$ cat src/rtl/negator_ctrl.sv
// Word-level sequencer for a bit-serial two's-complement negator: accepts a
// parallel operand, clears the negator, streams the operand LSB-first and
// gathers the serial result into a parallel word.
module negator_ctrl #(
  parameter int WIDTH = 8
) (
  input  logic             CLK,
  input  logic             Reset,
  input  logic             In_Valid,
  output logic             In_Ready,
  input  logic [WIDTH-1:0] In_Data,
  input  logic             Abort,
  output logic             Out_Valid,
  input  logic             Out_Ready,
  output logic [WIDTH-1:0] Out_Data,
  output logic             Out_Ovf,
  output logic             Busy,
  output logic             Neg_X,
  output logic             Neg_En,
  output logic             Neg_Reset,
  input  logic             Neg_N
);

  localparam int CW = (WIDTH > 1) ? $clog2(WIDTH) : 1;
  localparam logic [WIDTH-1:0] MOST_NEG = {1'b1, {(WIDTH-1){1'b0}}};
  localparam logic [CW-1:0]    LAST_BIT = CW'(WIDTH - 1);

  typedef enum logic [1:0] {
    ST_IDLE,
    ST_CLR,
    ST_SHIFT,
    ST_DONE
  } state_e;

  state_e           state_q, state_d;
  logic [CW-1:0]    cnt_q, cnt_d;
  logic [WIDTH-1:0] op_q, op_d;
  logic [WIDTH-1:0] res_q, res_d;
  logic             ovf_q, ovf_d;

  // NOTE: every signal written here gets a default first, so no path can
  // leave a variable unassigned and infer a latch.
  always_comb begin
    state_d   = state_q;
    cnt_d     = cnt_q;
    op_d      = op_q;
    res_d     = res_q;
    ovf_d     = ovf_q;
    In_Ready  = 1'b0;
    Out_Valid = 1'b0;
    Neg_X     = 1'b0;
    Neg_En    = 1'b0;
    Neg_Reset = 1'b0;

    unique case (state_q)
      ST_IDLE: begin
        In_Ready = 1'b1;
        if (In_Valid) begin
          op_d    = In_Data;
          cnt_d   = '0;
          ovf_d   = (In_Data == MOST_NEG);
          state_d = ST_CLR;
        end
      end

      ST_CLR: begin
        Neg_Reset = 1'b1;
        Neg_En    = 1'b1;
        state_d   = Abort ? ST_IDLE : ST_SHIFT;
      end

      ST_SHIFT: begin
        Neg_En = 1'b1;
        Neg_X  = op_q[0];
        // The negator answers in the same cycle, so its bit lands at the top
        // and walks down; after WIDTH shifts the first bit sits at the LSB.
        res_d  = {Neg_N, res_q[WIDTH-1:1]};
        op_d   = op_q >> 1;
        cnt_d  = cnt_q + CW'(1);
        if (Abort) begin
          state_d = ST_IDLE;
        end else if (cnt_q == LAST_BIT) begin
          state_d = ST_DONE;
        end
      end

      ST_DONE: begin
        Out_Valid = 1'b1;
        if (Out_Ready) begin
          state_d = ST_IDLE;
        end
      end

      default: state_d = ST_IDLE;
    endcase
  end

  // NOTE: state registers use non-blocking assignments so every flop samples
  // the pre-edge values regardless of statement order.
  always_ff @(posedge CLK or negedge Reset) begin
    if (!Reset) begin
      state_q <= ST_IDLE;
      cnt_q   <= '0;
      op_q    <= '0;
      res_q   <= '0;
      ovf_q   <= 1'b0;
    end else begin
      state_q <= state_d;
      cnt_q   <= cnt_d;
      op_q    <= op_d;
      res_q   <= res_d;
      ovf_q   <= ovf_d;
    end
  end

  assign Out_Data = res_q;
  assign Out_Ovf  = ovf_q;
  assign Busy     = (state_q != ST_IDLE);

endmodule

$ cat config.mk
export PLATFORM = asap7
export DESIGN_NAME = negator_ctrl
export DESIGN_NICKNAME = d
export VERILOG_FILES = /design/src/rtl/negator_ctrl.sv
export SDC_FILE = /design/constraint.sdc
export NUM_CORES = 1
export LEC_CHECK = 0
export ABC_AREA = 0
export BUFFER_PORTS_ARGS = -buffer_cell BUFx2_ASAP7_75t_R
export CAP_MARGIN = 20
export CORE_UTILIZATION = 30
export CORNER = BC
export DETAILED_ROUTE_END_ITERATION = 7
export PLACE_DENSITY_LB_ADDON = 0.25
export SYNTH_ARGS = -nofsm -noshare
export SYNTH_HDL_FRONTEND = slang
export SYNTH_SLANG_ARGS = --single-unit
export TNS_END_PERCENT = 20
$ cat constraint.sdc
# times in ps, capacitances in fF
create_clock -name CLK -period 190 [get_ports CLK]
set_clock_uncertainty 5 [all_clocks]
set_input_delay 47.5 -clock CLK [delete_from_list [all_inputs] [get_ports CLK]]
set_output_delay 47.5 -clock CLK [all_outputs]
set_load 2 [all_outputs]
# Word level (Yosys, flattened, before mapping)
# Index checks and enable logic that the tools add are counted.
[word_totals] regBits=22 input_bits=14 output_inout_bits=15
[classes] add_sub_neg=1 eq_ne=8 n_mux=15 reduce_logical=7
[ops] cell="one-hot mux 8 bit (2 select lines)" count=1
[ops] cell="two-way mux 2 bit" count=5
[ops] cell="equality test 8 bit (second input constant)" count=1
[ops] cell="two-way mux 8 bit" count=1
[ops] cell="one-hot mux 2 bit (4 select lines)" count=1
[ops] cell="one-hot mux 3 bit (2 select lines)" count=1
[ops] cell="two-way mux 1 bit" count=5
[ops] cell="equality test 2 bit (second input constant)" count=2
[ops] cell="!= test 2 bit (second input constant)" count=2
[ops] cell="AND reduction 2 bit" count=2
[ops] cell="nonzero test 2 bit" count=2
[ops] cell="adder 3 x 1 -> 3 bit (second input constant)" count=1
[ops] cell="equality test 3 bit (second input constant)" count=1
[ops] cell="two-way mux 3 bit" count=1
[ops] cell="!= test 3 bit (second input constant)" count=1
[ops] cell="AND reduction 3 bit" count=1
[ops] cell="equality test 2 x 1 -> 1 bit (second input constant)" count=1
[ops] cell="logical NOT 2 bit" count=1
[ops] cell="OR reduction 2 bit" count=1

# Logic depth before layout (Yosys ltp)
# Gate-level depths: netlist of the first run.
[logic_depth] word_depth=4 mapped_depth=6

# Least setup slack after synthesis of the first run
# OpenSTA, ideal clock, no wires.
[synth_path] path_kind="register to output" from="reg state_q[0]" to="out Neg_En" t_arrival_ps=113.8 slack_ps=23.7 stages_incl_launch_ff=5 cell_sequence="DFFASRHQNx1 > BUFx6f > INVx1 > AND2x4 > OR2x2"
[synth_between] elab_chain_len=3
[synth_lines] element="from (decl)" line="35" rtl="state_e state_q, state_d;"
[synth_lines] element="from (signal assigned)" line="108" rtl="state_q <= state_d;"
[synth_lines] element="equality test 2 bit or equality test 2 x 1 -> 1 bit (tied branches)" line="55" rtl="unique case (state_q)"
[synth_lines] element="OR reduction 2 bit (no source line) (*)"
[synth_lines] element="two-way mux 1 bit (*)" line="55"
[synth_lines] element="to (decl)" line="19" rtl="output logic Neg_En,"
# Mark *: on every way between the ends. The rest lies on a longest branch, timed or not.

# Worst setup path after layout of the first run
[layout_path] from="reg state_q[1]" to="out Neg_En"
# The elaborated chain is that of the path after synthesis.

==> metrics.md, run 1 <==
| Metric | Value |
|---|---|
| Actual slew at the worst max-slew pin | 73.10 ps |
| Worst setup path class | reg2out |
| Startpoint class of the critical path | register |
| Post-synth ARST share | 1.000 |
| Vias in the first global route | 1212 |
| Fin worst setup slack | -18.39 ps |
| Failing checks | negative setup slack |
| Final cell count without fillers | 239 |
| Run status | finished with violations |
| Layout Nets | 198 |
| Net Switching | 374.4 uW |
| Fin crit period | 208.4 ps |
| Share of cells above drive strength 1 | 0.4044 |
| CTS Hold Bufs | 0 |
| RD Place Congestion | 0.5148 |
| DP HPWL | 252.4 um |
| WP data required | 138 ps |
| Yosys top cell area share | 0.4751 |
| Synth Flop Type | DFFASRHQNx1 |
| Power Internal | 610.0 uW |
| Yosys warns | 1 |
| Total GRT Usage | 0.04700 |
| Area of the die | 93.10 um^2 |
| Avg Inst Size Synth | 0.1393 um^2 |
| # DRC | 0 |
| First-pass GRT wire length | 534 um |
| Cell Chain, Critical Path | BUFx3 > BUFx6f > AND2x4 > OR2x2 > BUFx3 |
| Post-DRT Antenna Nets | 0 |
| Slowest stage delay, CP | 47 ps |
| WL per Instance | 1.381 um |
| Clock group share of total power | 0.099 |
| Detailed Routing Iterations Pass 1 | 2 |
| Worst Path Max Fanout | 2 |
| Worst slew margin | 0.7715 |
| Unique masters post-synth | 24 |
| I/O pin total | 29 |
| DR iter-0 viols | 39 |
| Final Hold Fails | 0 |
| Fin util | 0.3946 |
| Vias/cell | 5.385 |
| Cells after Synth | 126 |
| Overall via count from detail_route | 1287 |
| Sequential power share | 0.318 |
| CTS tree | built |
| CP delay by family, top | flip-flops |
| Starting density of the core | 0.3050 |
| CP most frequent cell | BUFx3 |
| Post-synthesis sequential area ratio | 0.4751 |
| Area grow syn2layout | 29.40% |
| Data arrival, critical path | 156 ps |
| CP endpoint kind | output port |
| Max-Cap Viols | 0 |
| Die W | 9.649 um |
| HP Class | in2reg |
| Buffers on Ports | 28 |
| Die H | 9.649 um |
| Synth area leader | DFFASRHQNx1 |
| Final setup viols | 6 |
| Core area | 57.56 um^2 |
| Root Buffer | BUFx2 |
| PD cells | 43340 nW/um^2 |
| Yosys reg bits | 22 |
| Bufs and invs on worst path | 3 |
| TritonCTS buffer count | 3 |
| Max clock buf depth | 2 |
| Worst skew pair latency | 35 ps |
| Filler cell count | 302 |
| Period utilisation layout | 1.097 |
| Clock Sinks | 22 |
| Switching Share | 0.3803 |
| Peak supply drop | 0.008135 V |
| ANT cells | 0 |
| Number of H-tree levels | 1 |
| P_leak | 11.11 nW |
| Comb power frac | 0.583 |
| Max Freq | 4799 MHz |
| Largest net degree at the start of global routing | 23 |
| Slew Limit Fails | 0 |
| Final wirelength | 330 um |
| Grt ovf | 0 |
| RSZ-0062 raised after global routing | yes |
| Slowest CP cell | DFFASRHQNx1 |
| Inst Count DP | 229 |
| Most common library cells after synthesis | 22 x DFFASRHQNx1, 22 x INVx1, 16 x OA21x2, 11 x AND3x1, 10 x OR3x1 |
| Row count | 28 |
| CTS clk-pin slew, worst paths | 28 ps |
| Mapped Area | 17.55 um^2 |
| Area contributors post-synth | DFFASRHQNx1 48%, OA21x2 9.3%, AND3x1 5.5%, INVx1 5.5%, OR3x1 5.0% |
-- registers in the layout, indices dropped and copies added (netlist names) --
register / cells
Out_Ovf: 1
op_q: 8
Out_Data: 8
state_q: 2
cnt_q: 3
-- power groups by stage --
stage / sequential [mW] / clock (mW) / combinational [mW]
after floorplan: 0.312 / 0 / 0.462
after global placement: 0.326 / 0 / 0.518
after detailed placement: 0.326 / 0 / 0.520
after CTS: 0.313 / 0.101 / 0.576
after global routing: 0.317 / 0.104 / 0.601
final: 0.313 / 0.0977 / 0.574
-- what timing repair did --
action                     4_1_cts  5_1_grt
pin swaps                        2        0
setup buffers                    6        0
gates resized for setup          6        1
setup endpoints to repair        6        6
-- worst register-to-register path, stage by stage (launching register included) --
cell	delay [ps]
DFFASRHQNx1	47
BUFx3	20
INVx4	9
AND2x4	15
BUFx3	18
AND3x1	20
AO21x2	12
-- path summary, 6_finish.rpt --
path / to / cells after the start / slack, ps / from
min in group asynchronous: Out_Ovf$_DFFE_PN0P_ / 1 / 13 / Reset
max: Neg_En / 5 / -18 / state_q[1]$_DFFE_PN0P_
max in group asynchronous: cnt_q[2]$_DFFE_PN0P_ / 1 / 150 / Reset
min reg2reg: cnt_q[2]$_DFFE_PN0P_ / 1 / 35 / cnt_q[2]$_DFFE_PN0P_
min: state_q[1]$_DFFE_PN0P_ / 2 / 11 / Abort
max reg2reg: cnt_q[1]$_DFFE_PN0P_ / 6 / 31 / state_q[1]$_DFFE_PN0P_
-- cell usage in the layout (no fill, tap or decap), drive strengths merged --
master     instances
AOI21              2
NAND2              3
AND2               3
OR5                1
OA21              16
BUF               43
OR3               10
DFFASRHQN         22
OR4                1
OAI22              1
NOR2               9
OR2                3
AO32               1
OAI21              1
AO21              11
AND3              11
TIEHI             22
INV               23
-- logic make-up (layout without fill, tap and decap cells) --
kind of cell,after synthesis,after routing,synth area share
AO/OA/AOI/OAI,32,32,0.1877
other,1,22,0.002492
flip-flops,22,22,0.4751
buffers and inverters,30,66,0.1146
AND/OR/NAND/NOR,41,41,0.2201
-- metal layers --
metal / up-vias / track usage / routed length (um)
M2: 708 / 0.09859 / 129
M3: 63 / 0.08939 / 150
M1: 499 / - / -
M6: 0 / 0 / 0
M4: 17 / 0.02177 / 34
M5: 0 / 0.02129 / 15
M7: - / 0 / 0
-- layout make-up --
type | count | area [um^2] | area share
tap | 56 | 1.633 | 0.07189
tie | 22 | 0.9623 | 0.04236
inverter | 23 | 1.064 | 0.04686
clock buffer | 4 | 0.3937 | 0.01733
timing repair buffer | 39 | 3.164 | 0.1393
multi-input combinational | 73 | 7.159 | 0.3151
sequential | 22 | 8.340 | 0.3671
-- per-stage QoR --
| step | worst slack (ps) | setup TNS, ps | total power [mW] | cell area, um^2 | hold WS [ps] |
|---|---|---|---|---|---|
| floorplan | 23.71 | 0 | 0.7740 | 18.47 | 25.60 |
| global placement | 7.398 | 0 | 0.8433 | 21.62 | 34.24 |
| detailed placement | 6.378 | 0 | 0.8455 | 21.62 | 34.73 |
| CTS | -19.18 | -81.96 | 0.9896 | 22.70 | 9.885 |
| global route | -24.27 | -109.8 | 1.022 | 22.72 | 9.047 |
| finish | -18.39 | -74.10 | 0.9844 | 22.72 | 11.21 |
Power figures use the tool's default switching activity.
==> run 2: changes to the inputs <==
==> constraint.sdc (replaced) <==
# times in ps, capacitances in fF
create_clock -name CLK -period 190 [get_ports CLK]
set_clock_uncertainty 5 [all_clocks]
set_input_delay 47.5 -clock CLK [delete_from_list [all_inputs] [get_ports CLK]]
set_output_delay 47.5 -clock CLK [all_outputs]
set_load 10 [all_outputs]
==> run 2 against run 1 <==
Compared with the run above:
- critical path type unchanged
- the run still ends with negative setup slack unresolved
- highest routed layer unchanged
- combinational power grew 37%
- maximum frequency grew 0.49%
- die area is the same
- count of clock-buffer cells in the layout shrank 1
- clock power shrank 16%
- sequential cell count is the same
- global-route usage grew 0.13 points
- sequential power is essentially flat
- first-iteration DRC count shrank 54%
- worst hold slack lost 0.51 ps
==> metrics.md, run 2 (synthesis results as in run 1) <==
| Metric | Value |
|---|---|
| Run status | finished with violations |
| Failing checks | negative setup slack |
| Clock Sinks | 22 |
| CP endpoint kind | output port |
| Row count | 28 |
| RSZ-0062 raised after global routing | yes |
| Reg2reg path depth | 7 |
| RD Place Congestion | 0.5148 |
| Largest net degree at the start of global routing | 23 |
| Period utilisation layout | 1.091 |
| Beginning of the worst hold path | Abort |
| Total GRT Usage | 0.04834 |
| Final setup viols | 5 |
| DP HPWL | 257.8 um |
| TritonCTS buffer count | 3 |
| Grt ovf | 0 |
| Worst setup path class | reg2out |
| CTS tree | built |
| Number of H-tree levels | 1 |
| Hold_ws | 10.71 ps |
| CTS clk-pin slew, worst paths | 29 ps |
| Worst skew pair latency | 36 ps |
| Final cell count without fillers | 240 |
| Fin util | 0.4022 |
| DR iter-0 viols | 18 |
| M4 wire len | 37 um |
| Slew Limit Fails | 0 |
| Startpoint class of the critical path | register |
| P_leak | 11.64 nW |
| Post-DRT Antenna Nets | 0 |
| I/O pin total | 29 |
| WHS Endpoint | state_q[1]$_DFFE_PN0P_ |
| HP Class | in2reg |
| WL per Instance | 1.375 um |
| Inst Count DP | 232 |
| ANT cells | 0 |
| Max Freq | 4822 MHz |
| Worst Path Max Fanout | 6 |
| M3 routed WL | 149 um |
| Core area | 57.56 um^2 |
| WP data required | 138 ps |
| Detailed Routing Iterations Pass 1 | 3 |
| Actual slew at the worst max-slew pin | 74.32 ps |
| Peak supply drop | 0.008487 V |
| Worst r2r dst | cnt_q[2]$_DFFE_PN0P_ |
| R2r setup slk | 22 ps |
| Commonest non-fill, non-tap cell in the layout | BUFx2 |
| Die H | 9.649 um |
| Final Hold Fails | 0 |
| Max-Cap Viols | 0 |
| Max clock buf depth | 2 |
| Fin worst setup slack | -17.38 ps |
| First-pass GRT wire length | 560 um |
| Total Power | 1.179 mW |
| PD cells | 50910 nW/um^2 |
| Setup_tns | -49.97 ps |
| Root Buffer | BUFx2 |
| Area of the die | 93.10 um^2 |
| Worst r2r src | state_q[1]$_DFFE_PN0P_ |
| Die W | 9.649 um |
| Fin crit period | 207.4 ps |
| Final wirelength | 330 um |
| Most frequent cells in the layout | 25 x BUFx2, 22 x DFFASRHQNx1, 22 x TIEHIx1 |
| Overall via count from detail_route | 1269 |
| Layout Nets | 199 |
| CTS Hold Bufs | 0 |
| Buffers on Ports | 28 |
| Area grow syn2layout | 31.90% |
| Data arrival, critical path | 155 ps |
| Share of cells above drive strength 1 | 0.4130 |
| Vias/cell | 5.288 |
| Hold Path Depth | 2 |
| Worst slew margin | 0.7678 |
| # DRC | 0 |
| Starting density of the core | 0.3050 |
| M2 wire length | 129 um |
| Vias in the first global route | 1220 |
==> run 2: worst max-delay path, cell delays in order (launching register included) <==
cell and delay, ps:
DFFASRHQNx1 53, BUFx6f 19, AND2x4 14, OR2x2 16, BUFx6f 16
==> run 2: how the worst max path moves through the flow <==
stage / start / to / slack, ps
5_1_grt: state_q[0]$_DFFE_PN0P_ / Neg_En / -22
4_1_cts: state_q[0]$_DFFE_PN0P_ / Neg_En / -19
3_3_place_gp: state_q[0]$_DFFE_PN0P_ / Neg_En / 15
2_1_floorplan: state_q[0]$_DFFE_PN0P_ / Neg_En / 5
3_5_place_dp: state_q[0]$_DFFE_PN0P_ / Neg_En / 14
6_report: state_q[0]$_DFFE_PN0P_ / Neg_En / -17
==> run 2: cell type report <==
type / instances / area [um^2]
Multi-Input combinational cell: 73 / 7.217
Tap cell: 56 / 1.633
Clock inverter: 1 / 0.07290
Tie cell: 22 / 0.9623
Fill cell: 308 / 34.41
Clock buffer: 3 / 0.2187
Timing Repair Buffer: 40 / 3.645
Inverter: 23 / 1.064
Sequential cell: 22 / 8.340
==> run 2: per-stage QoR <==
step	setup WS (ps)	cell area, um^2
after CTS	-19.00	23.15
after global routing	-22.47	23.15
final	-17.38	23.15
after floorplan	4.552	18.47
after detailed placement	13.70	21.94
after global placement	14.69	21.94
==> run 2: where the power goes <==
part           leakage, nW  total (mW)  internal [mW]  switching [mW]
Clock                0.179      0.0823         0.0247          0.0576
Combinational         8.94       0.784          0.336           0.448
Sequential            2.52       0.312          0.270          0.0422
Total                 11.6        1.18          0.630           0.548
==> run 2: per-layer routing <==
| layer | GRT usage | share of wire |
|---|---|---|
| M2 | 0.1100 | 0.39 |
| M3 | 0.08904 | 0.45 |
| M4 | 0.01995 | 0.11 |
| M5 | 0.01845 | 0.039 |
| M6 | 0 | 0 |
| M7 | 0 | 0 |
==> run 2: repair_timing <==
item | in CTS | in global routing
resized for setup | 22 | 0
pin swaps | 2 | 0
setup buffers | 4 | 0
gates cloned | 0 | 0
endpoints found under the setup margin | 6 | 6
==> run 3: changes to the inputs <==
--- a/config.mk
+++ b/config.mk
@@ -11,7 +11,7 @@
 export CORE_UTILIZATION = 30
 export CORNER = BC
 export DETAILED_ROUTE_END_ITERATION = 7
-export PLACE_DENSITY_LB_ADDON = 0.25
+export PLACE_DENSITY = 0.53
 export SYNTH_ARGS = -nofsm -noshare
 export SYNTH_HDL_FRONTEND = slang
 export SYNTH_SLANG_ARGS = --single-unit
==> constraint.sdc (replaced) <==
# times in ps, capacitances in fF
create_clock -name CLK -period 200 [get_ports CLK]
set_clock_uncertainty 5 [all_clocks]
set_input_delay 50 -clock CLK [delete_from_list [all_inputs] [get_ports CLK]]
set_output_delay 50 -clock CLK [all_outputs]
set_load 10 [all_outputs]
==> run 3 against run 2 <==
Compared with the run above:
- the flow still finishes with violations (negative setup slack)
- cell count is 0.83% lower
- total power shrank 6.3%
- global-route usage grew 0.18 points
- die area unchanged
- worst setup slack gained 0.67 ps
- first-iteration DRC count shrank 39%
- sequential power fell by 4%
- combinational power down 6.5%
- worst hold slack better by 4.2 ps
- routed wire length is 7.0% higher
==> metrics.md, run 3 (synthesis results as in run 1) <==
| Metric | Value |
|---|---|
| Max clock buf depth | 2 |
| P_leak | 11.45 nW |
| Most frequent cells in the layout | 26 x BUFx2, 22 x DFFASRHQNx1, 22 x TIEHIx1 |
| Number of H-tree levels | 1 |
| Data arrival, critical path | 162 ps |
| Detailed Routing Iterations Pass 1 | 3 |
| Worst slew margin | 0.7764 |
| Fin crit period | 216.7 ps |
| Place WS | 7.600 ps |
| Die W | 9.649 um |
| Failing checks | negative setup slack |
| Worst skew pair latency | 35 ps |
| CP endpoint kind | output port |
| Root Buffer | BUFx2 |
| Power Internal | 587.3 uW |
| WP data required | 145 ps |
| ANT cells | 0 |
| Hold_ws | 14.86 ps |
| Vias in the first global route | 1246 |
| CTS Hold Bufs | 0 |
| Clock Sinks | 22 |
| Seq. cell area | 8.340 um^2 |
| Die H | 9.649 um |
| Fin worst setup slack | -16.71 ps |
| Clock group share of total power | 0.064 |
| Share of cells above drive strength 1 | 0.4066 |
| Buffers on Ports | 28 |
| Layout Nets | 198 |
| Net Switching | 517.5 uW |
| Area of the die | 93.10 um^2 |
| Peak supply drop | 0.007551 V |
| Row count | 28 |
| Slew Limit Fails | 0 |
| Final setup viols | 6 |
| M2 wire length | 138 um |
| Vias/cell | 5.424 |
| Switching Share | 0.4684 |
| Final Hold Fails | 0 |
| Total GRT Usage | 0.05017 |
| Starting density of the core | 0.3050 |
| Area of the multi-input gates | 7.217 um^2 |
| Largest net degree at the start of global routing | 23 |
| Sequential power share | 0.273 |
| RSZ-0062 raised after global routing | yes |
| Actual slew at the worst max-slew pin | 71.54 ps |
| R2r setup slk | 31 ps |
| Grt ovf | 0 |
| PD cells | 48200 nW/um^2 |
| Core area | 57.56 um^2 |
| Final wirelength | 353 um |
| Overall via count from detail_route | 1291 |
| Startpoint class of the critical path | register |
| Worst setup path class | reg2out |
| Worst Path Max Fanout | 3 |
| WL per Instance | 1.483 um |
| Period utilisation layout | 1.084 |
| I/O pin total | 29 |
| Comb power frac | 0.663 |
| Filler cell count | 282 |
| Max Freq | 4615 MHz |
| Area grow syn2layout | 30.57% |
| TritonCTS buffer count | 3 |
| Post-DRT Antenna Nets | 0 |
| M4 wire len | 26 um |
| First-pass GRT wire length | 576 um |
| M3 routed WL | 174 um |
| Total Power | 1.105 mW |
| DP HPWL | 269.1 um |
| Commonest non-fill, non-tap cell in the layout | BUFx2 |
| # DRC | 0 |
| RD Place Congestion | 0.5101 |
| CTS clk-pin slew, worst paths | 26 ps |
| DR iter-0 viols | 11 |
| Run status | finished with violations |
| CTS tree | built |
| Max-Cap Viols | 0 |
| HP Class | in2reg |
-- run 3: changes by cell type in the layout (fill, tap and decap cells not counted), sizes merged --
| cell | change |
|---|---|
| BUF | -1 |
| INV | -1 |
-- run 3: area by class of cell --
class                      instances  share of cell area
clock buffer                       3            0.009542
tap                               56             0.07125
inverter                          23             0.04644
timing repair buffer              39              0.1520
tie                               22             0.04198
sequential                        22              0.3639
multi-input combinational         73              0.3149
-- run 3: layer usage --
metal  vias to the layer above  part of all wire  track usage
M1                         498                 -            -
M3                          59              0.49       0.1061
M7                           -                 0            0
M6                           0                 0            0
M5                           0             0.037      0.01656
M2                         718              0.39       0.1012
M4                          16             0.074      0.01950
-- run 3: worst max-delay path, cell delays in order (launching register included) --
cell	delay, ps
DFFASRHQNx1	59
BUFx3	22
AND2x4	13
OR2x2	17
BUFx6f	16
-- run 3: power by group through the flow --
stage                     Combinational (mW)  Sequential (mW)  Clock (mW)
final                                  0.733            0.301      0.0705
after global routing                   0.757            0.305      0.0773
after detailed placement               0.659            0.309           0
after global placement                 0.656            0.309           0
after floorplan                        0.591            0.296           0
after CTS                              0.736            0.302      0.0726
-- run 3: what timing repair did --
action | 4_1_cts | 5_1_grt
pin swaps | 0 | 1
gates resized for setup | 17 | 0
setup endpoints to repair | 6 | 6
setup buffers | 5 | 0
-- run 3: final timing paths --
path | cells after the start | startpoint | endpoint
max in group asynchronous | 1 | Reset | state_q[1]$_DFFE_PN0P_
min in group asynchronous | 1 | Reset | Out_Data[5]$_DFFE_PN0P_
hold / removal | 2 | Abort | state_q[1]$_DFFE_PN0P_
setup reg to reg | 5 | state_q[1]$_DFFE_PN0P_ | op_q[4]$_DFFE_PN0P_
hold reg to reg | 1 | cnt_q[2]$_DFFE_PN0P_ | cnt_q[2]$_DFFE_PN0P_
setup / recovery | 4 | state_q[1]$_DFFE_PN0P_ | Neg_En
-- run 3: stage by stage --
| stage | cells | util | setup TNS [ps] | cell area [um^2] |
|---|---|---|---|---|
| after floorplan | 147 | - | 0 | 18.47 |
| after global placement | 230 | 0.3782 | 0 | 21.77 |
| after detailed placement | 230 | 0.3782 | 0 | 21.77 |
| after CTS | 238 | 0.3982 | -56.15 | 22.92 |
| after global routing | 238 | 0.3982 | -81.63 | 22.92 |
| final | 238 | 0.3982 | -51.50 | 22.92 |
